`src/rtl/difftest_commit_queue.sv`:
```
`default_nettype none
// ----------------------------------------------------------------------------
// difftest_commit_queue: FIFO between CMT commit groups and the difftest sink,
// with retired-instruction counter, sticky overflow flag and hang watchdog.
// Revision: 1.0
// ----------------------------------------------------------------------------
module difftest_commit_queue #(
  parameter int CONFIG_DW             = 64,
  parameter int CONFIG_P_COMMIT_WIDTH = 1,
  parameter int CONFIG_PC_W           = 30,
  parameter int CONFIG_INSN_DW        = 32,
  parameter int CONFIG_LRF_AW         = 5,
  parameter int CONFIG_P_DEPTH        = 3,
  parameter int CONFIG_TIMEOUT_W      = 16
) (
  input  logic                                                      clk,
  input  logic                                                      rst,
  input  logic [(1<<CONFIG_P_COMMIT_WIDTH)-1:0]                     cmt_valid,
  input  logic [CONFIG_PC_W*(1<<CONFIG_P_COMMIT_WIDTH)-1:0]         cmt_pc,
  input  logic [CONFIG_INSN_DW*(1<<CONFIG_P_COMMIT_WIDTH)-1:0]      cmt_ins,
  input  logic [(1<<CONFIG_P_COMMIT_WIDTH)-1:0]                     cmt_wen,
  input  logic [CONFIG_LRF_AW*(1<<CONFIG_P_COMMIT_WIDTH)-1:0]       cmt_wnum,
  input  logic [CONFIG_DW*(1<<CONFIG_P_COMMIT_WIDTH)-1:0]           cmt_wdat,
  input  logic                                                      cmt_excp,
  input  logic [7:0]                                                cmt_excp_vect,
  input  logic                                                      timeout_en,
  output logic                                                      dft_stall,
  output logic                                                      out_valid,
  input  logic                                                      out_ready,
  output logic [(1<<CONFIG_P_COMMIT_WIDTH)-1:0]                     out_cmt_valid,
  output logic [CONFIG_PC_W*(1<<CONFIG_P_COMMIT_WIDTH)-1:0]         out_pc,
  output logic [CONFIG_INSN_DW*(1<<CONFIG_P_COMMIT_WIDTH)-1:0]      out_ins,
  output logic [(1<<CONFIG_P_COMMIT_WIDTH)-1:0]                     out_wen,
  output logic [CONFIG_LRF_AW*(1<<CONFIG_P_COMMIT_WIDTH)-1:0]       out_wnum,
  output logic [CONFIG_DW*(1<<CONFIG_P_COMMIT_WIDTH)-1:0]           out_wdat,
  output logic                                                      out_excp,
  output logic [7:0]                                                out_excp_vect,
  output logic [63:0]                                               instret,
  output logic                                                      ovf,
  output logic                                                      hang
);

  localparam int CW    = 1 << CONFIG_P_COMMIT_WIDTH;
  localparam int DEPTH = 1 << CONFIG_P_DEPTH;
  localparam int AW    = CONFIG_P_DEPTH;
  localparam int CNT_W = CONFIG_P_DEPTH + 1;
  localparam logic [CNT_W-1:0]            FULL_CNT  = CNT_W'(DEPTH);
  localparam logic [CNT_W-1:0]            STALL_CNT = CNT_W'(DEPTH - 1);
  localparam logic [CONFIG_TIMEOUT_W-1:0] TMAX      = '1;

  // Entry storage carries no reset; out_valid qualifies it.
  logic [CW-1:0]                mem_valid [DEPTH];
  logic [CONFIG_PC_W*CW-1:0]    mem_pc    [DEPTH];
  logic [CONFIG_INSN_DW*CW-1:0] mem_ins   [DEPTH];
  logic [CW-1:0]                mem_wen   [DEPTH];
  logic [CONFIG_LRF_AW*CW-1:0]  mem_wnum  [DEPTH];
  logic [CONFIG_DW*CW-1:0]      mem_wdat  [DEPTH];
  logic                         mem_excp  [DEPTH];
  logic [7:0]                   mem_vect  [DEPTH];

  logic [AW-1:0]               wptr_q, wptr_d;
  logic [AW-1:0]               rptr_q, rptr_d;
  logic [CNT_W-1:0]            count_q, count_d;
  logic [63:0]                 instret_q, instret_d;
  logic [CONFIG_TIMEOUT_W-1:0] wdog_q, wdog_d;
  logic                        ovf_q, ovf_d;
  logic                        hang_q, hang_d;
  logic                        dft_stall_q, dft_stall_d;

  logic        push_req;
  logic        pop;
  logic        accept;
  logic [63:0] lane_cnt;

  assign out_valid = (count_q != '0);
  assign push_req  = (|cmt_valid) | cmt_excp;
  assign pop       = out_valid & out_ready;
  // A full queue still takes a group when the head leaves on the same edge.
  assign accept    = push_req & ((count_q < FULL_CNT) | pop);

  always_comb begin
    lane_cnt = '0;
    for (int i = 0; i < CW; i++) begin
      lane_cnt = lane_cnt + 64'(cmt_valid[i]);
    end
  end

  always_comb begin
    wptr_d      = wptr_q;
    rptr_d      = rptr_q;
    count_d     = count_q;
    instret_d   = instret_q;
    wdog_d      = wdog_q;
    ovf_d       = ovf_q;
    hang_d      = hang_q;

    if (accept) begin
      wptr_d    = wptr_q + AW'(1);
      instret_d = instret_q + lane_cnt;
    end
    if (pop) begin
      rptr_d = rptr_q + AW'(1);
    end
    case ({accept, pop})
      2'b10:   count_d = count_q + CNT_W'(1);
      2'b01:   count_d = count_q - CNT_W'(1);
      default: count_d = count_q;
    endcase
    if (push_req && !accept) begin
      ovf_d = 1'b1;
    end

    // Exception-only groups do not count as forward progress.
    if (!timeout_en) begin
      wdog_d = '0;
    end else if (accept && (|cmt_valid)) begin
      wdog_d = '0;
    end else if (wdog_q != TMAX) begin
      wdog_d = wdog_q + CONFIG_TIMEOUT_W'(1);
    end
    if (timeout_en && (wdog_d == TMAX)) begin
      hang_d = 1'b1;
    end

    dft_stall_d = (count_d >= STALL_CNT);
  end

  always_ff @(posedge clk or negedge rst) begin
    if (!rst) begin
      wptr_q      <= '0;
      rptr_q      <= '0;
      count_q     <= '0;
      instret_q   <= '0;
      wdog_q      <= '0;
      ovf_q       <= 1'b0;
      hang_q      <= 1'b0;
      dft_stall_q <= 1'b0;
    end else begin
      wptr_q      <= wptr_d;
      rptr_q      <= rptr_d;
      count_q     <= count_d;
      instret_q   <= instret_d;
      wdog_q      <= wdog_d;
      ovf_q       <= ovf_d;
      hang_q      <= hang_d;
      dft_stall_q <= dft_stall_d;
    end
  end

  always_ff @(posedge clk) begin
    if (accept) begin
      mem_valid[wptr_q] <= cmt_valid;
      mem_pc[wptr_q]    <= cmt_pc;
      mem_ins[wptr_q]   <= cmt_ins;
      mem_wen[wptr_q]   <= cmt_valid & cmt_wen;
      mem_wnum[wptr_q]  <= cmt_wnum;
      mem_wdat[wptr_q]  <= cmt_wdat;
      mem_excp[wptr_q]  <= cmt_excp;
      mem_vect[wptr_q]  <= cmt_excp_vect;
    end
  end

  assign out_cmt_valid = mem_valid[rptr_q];
  assign out_pc        = mem_pc[rptr_q];
  assign out_ins       = mem_ins[rptr_q];
  assign out_wen       = mem_wen[rptr_q];
  assign out_wnum      = mem_wnum[rptr_q];
  assign out_wdat      = mem_wdat[rptr_q];
  assign out_excp      = mem_excp[rptr_q];
  assign out_excp_vect = mem_vect[rptr_q];

  assign instret   = instret_q;
  assign ovf       = ovf_q;
  assign hang      = hang_q;
  assign dft_stall = dft_stall_q;

endmodule
`default_nettype wire

```
`config.mk`:
```
export PLATFORM = ihp-sg13g2
export DESIGN_NAME = difftest_commit_queue
export DESIGN_NICKNAME = d
export VERILOG_FILES = /design/src/rtl/difftest_commit_queue.sv
export SDC_FILE = /design/constraint.sdc
export NUM_CORES = 2
export LEC_CHECK = 0
export BUFFER_PORTS_ARGS = -buffer_cell sg13g2_buf_2
export CAP_MARGIN = 25
export CORE_UTILIZATION = 50
export CTS_BUF_LIST = sg13g2_buf_16
export DETAILED_ROUTE_END_ITERATION = 7
export HOLD_SLACK_MARGIN = 0.15
export PLACE_DENSITY_LB_ADDON = 0.1
export SETUP_SLACK_MARGIN = 0.3
export SYNTH_ARGS = -nofsm -noshare
export SYNTH_HDL_FRONTEND = slang
export SYNTH_SLANG_ARGS = --single-unit
```
`constraint.sdc`:
```
create_clock -name clk -period 2 [get_ports clk]
set_input_delay 0.5 -clock clk [delete_from_list [all_inputs] [get_ports clk]]
set_output_delay 0.5 -clock clk [all_outputs]
set_load 0.03 [all_outputs]
```
==> impl_metrics.yaml <==
cells_and_area:
  mostFrequentLayoutCells: "2318 x mux2_1, 2290 x dfrbpq_1, 2200 x tiehi, 599 x buf_16, 550 x mux4_1"
  final_util_pct: 66.82
  final_area_sq_um: 249300
  drive_gt1_share_pct: 19.19
  syn2layout_area_growth_pct: 32.43
  fill_cells: 15230
  final_common_cell: "mux2_1"
  finalNetCount: 10360
yosys:
  netlist_area_sq_um: 188200
  ys_seq_elements: 2293
  ys_seq_area_share_pct: 59.68
  synthCells: 6422
  yosysWarnings: 1
  syn_area_per_cell_sq_um: 29.31
  ys_types: 31
placed_design:
  place.gp.congestion: 0.5163
  place_ws_ns: -0.5261
  portBuffers: 621
  placed_area_sq_um: 216700
  dp_hpwl_um: 264800
setup_path:
  path_cells: "buf_16 > buf_8 > buf_8 > buf_16 > buf_8 > buf_16 > mux4_1 > mux2_2 > buf_8"
  worstSetupEndpointType: "output port"
  critical_path_class: "flop to output port"
  crit_buf_inv: 7
  path_common_cell: "buf_8"
  critPathLaunchType: "flop"
  crit_arrival_ns: 1.69
  cp_slowest_cell: "dfrbpq_2"
  critPathTopFamily: "buffers and inverters"
  critPathRequiredTime_ns: 1.50
  max_stage_delay_ns: 0.24
  crit_fanout: 8
cts:
  htreeDepth: 6
  clock_latency_ns: 0.47
  clk_pin_slew_ns: 0.02
  cts_sinks: 2293
  cts_tree: "built"
  cts-root-buf: "buf_16"
  clk_path_buf_depth: 4
  cts_buffers: 368
timing:
  worst_pin_slew_ns: 0.4302
  rsz0062_at_grt: "yes"
  skew_ns: 0.01362
  setup_ws_ns: -0.1864
  setup_viol: 275
  final_max_slew_viol_count: 0
  fmax_ghz: 0.4574
  slew-limit-headroom_pct: 82.84
  hold_viol_final: 0
  drv_fanout: 1
  holdWs_ns: 0.2876
  period_needed_ns: 2.186
  fin_crit_sh_pct: 109.3
detailed_routing:
  vias_per_cell: 5.771
  wl_um: 355900
  wl_per_cell_um: 35.17
  final_antenna_net_count: 0
  first_pass_iters: 5
  vias: 58380
  drc_errors: 0
  drt_iter0_drc: 2131
grt:
  grt_max_degree: 17
  grt-ovfl-total: 0
  grt_pass1_wl_um: 527700
  antenna_found_initial: 7
  gr-usage-all-layers_pct: 10.54
  grt_pass1_vias: 66770
floorplanning:
  core.rowCount: 161
  num_tap_cells: 0
  core_area_sq_um: 373000
  die_area_sq_um: 420600
  io_pins: 622
  die_h_um: 648.6
  die_x_um: 648.6
  start_util_pct: 50.46
power:
  p_per_area_nw_per_um2: 891.4
  total_leakage_power_uw: 10.26
  peakVddDrop_v: 0.01840
  total_power_uw: 222200
min_path:
  hold_class: "flop to flop"
job:
  drv_cap: 0
outcome:
  status: "finished, violations left"
  violations: "fanout limit, setup timing"
==> cell families after synthesis <==
kind of cell	synth area share, %
simple gates	0.9861
flops	59.68
other cells	0.003856
xor+xnor	0.6015
compound gates	0.2487
buf+inv	3.623
mux	34.86
==> through the flow <==
step / std cells / setup TNS [ns]
after floorplan: 8621 / 0
final: 10120 / -24.80
after global routing: 10120 / -98.02
after global placement: 9326 / -146.48
after detailed placement: 9328 / -124.61
after CTS: 10030 / -87.34
==> registers in the layout, summed over array words and instances, names as in the netlist <==
register,cells
dft_stall,1
mem_wen,16
instret,64
rptr_q,3
count_q,4
mem_wdat,1024
mem_ins,512
mem_wnum,80
wdog_q,16
ovf,1
mem_vect,64
mem_valid,16
mem_excp,8
hang,1
mem_pc,480
wptr_q,3
==> worst paths after layout <==
| check | cells after the start | endpoint | from | slack, ns |
|---|---|---|---|---|
| min in group asynchronous | 2 | instret[62] | rst | 0.65 |
| worst max-delay path | 9 | out_pc[9] | rptr_q[0] | -0.19 |
| worst max register to register | 8 | mem_wnum[4][6] | count_q[3] | 0.33 |
| max in group asynchronous | 4 | wptr_q[1] | rst | 0.83 |
| worst min-delay path | 2 | mem_wen[3][1] | mem_wen[3][1] | 0.29 |
| worst min register to register | 2 | mem_wen[3][1] | mem_wen[3][1] | 0.29 |
==> per-layer routing <==
metal   track usage, %  share of wire [%]  wire [um]  vias to the layer above
Metal4               0               0.50       1784                       10
Metal3           17.62                 45     159900                      265
Metal1               -                  -          -                    31190
Metal5               0              0.024         86                        -
Metal2           25.15                 55     194100                    26920
==> layout make-up <==
type                    instances  area, sq um  share of cell area, %
clock buffers                 401        18190                  7.297
multi-input cells            3337        69340                  27.82
flip-flops and latches       2293       112300                  45.07
inverters                      18        97.98                0.03931
tie cells                    2200        15970                  6.405
repair buffers               1865        33320                  13.37
diodes                          2        10.89               0.004367
clock inverters                 1        10.89               0.004367
==> cells in the mapped netlist, drive strengths merged <==
cell type / n / area, sq um
nand2b: 4 / 36.29
and2: 11 / 99.79
a221oi: 3 / 43.55
and3: 9 / 114.3
xnor2: 57 / 827.4
nor2b: 8 / 72.58
nand4: 17 / 185.1
xor2: 21 / 304.8
buf: 773 / 6721
nor4: 6 / 87.09
nand3b: 1 / 12.70
o21ai: 26 / 235.9
nand2: 55 / 399.2
or3: 1 / 12.70
and4: 15 / 217.7
dfrbpq: 2293 / 112300
nor2: 23 / 166.9
nand3: 29 / 263.1
mux2: 2461 / 44650
mux4: 550 / 20960
a21o: 2 / 25.40
a21oi: 18 / 163.3
or2: 5 / 45.36
inv: 18 / 97.98
tiehi: 1 / 7.258
nor3: 15 / 143.3
==> where the power goes <==
group,switching [uW],internal [uW],total [uW]
Sequential,7630,92500,100000
Combinational,29100,49500,78600
Clock,14300,29200,43500
==> tightest hold or removal path: cells and delay by family (launching register included) <==
family / cells / cell delay [ns]
compound gates: 1 / 0.04
simple gates: 1 / 0.04
flops: 1 / 0.18
==> timing repair <==
item | 4_1_cts | 5_1_grt
setup buffers | 29 | 90
hold buffers | 266 | 0
endpoints found under the hold margin | 1973 | 0
pin swaps | 0 | 1
endpoints found under the setup margin | 962 | 1912
gates resized for setup | 666 | 449
Note: power is estimated with default switching activity, not from simulation.
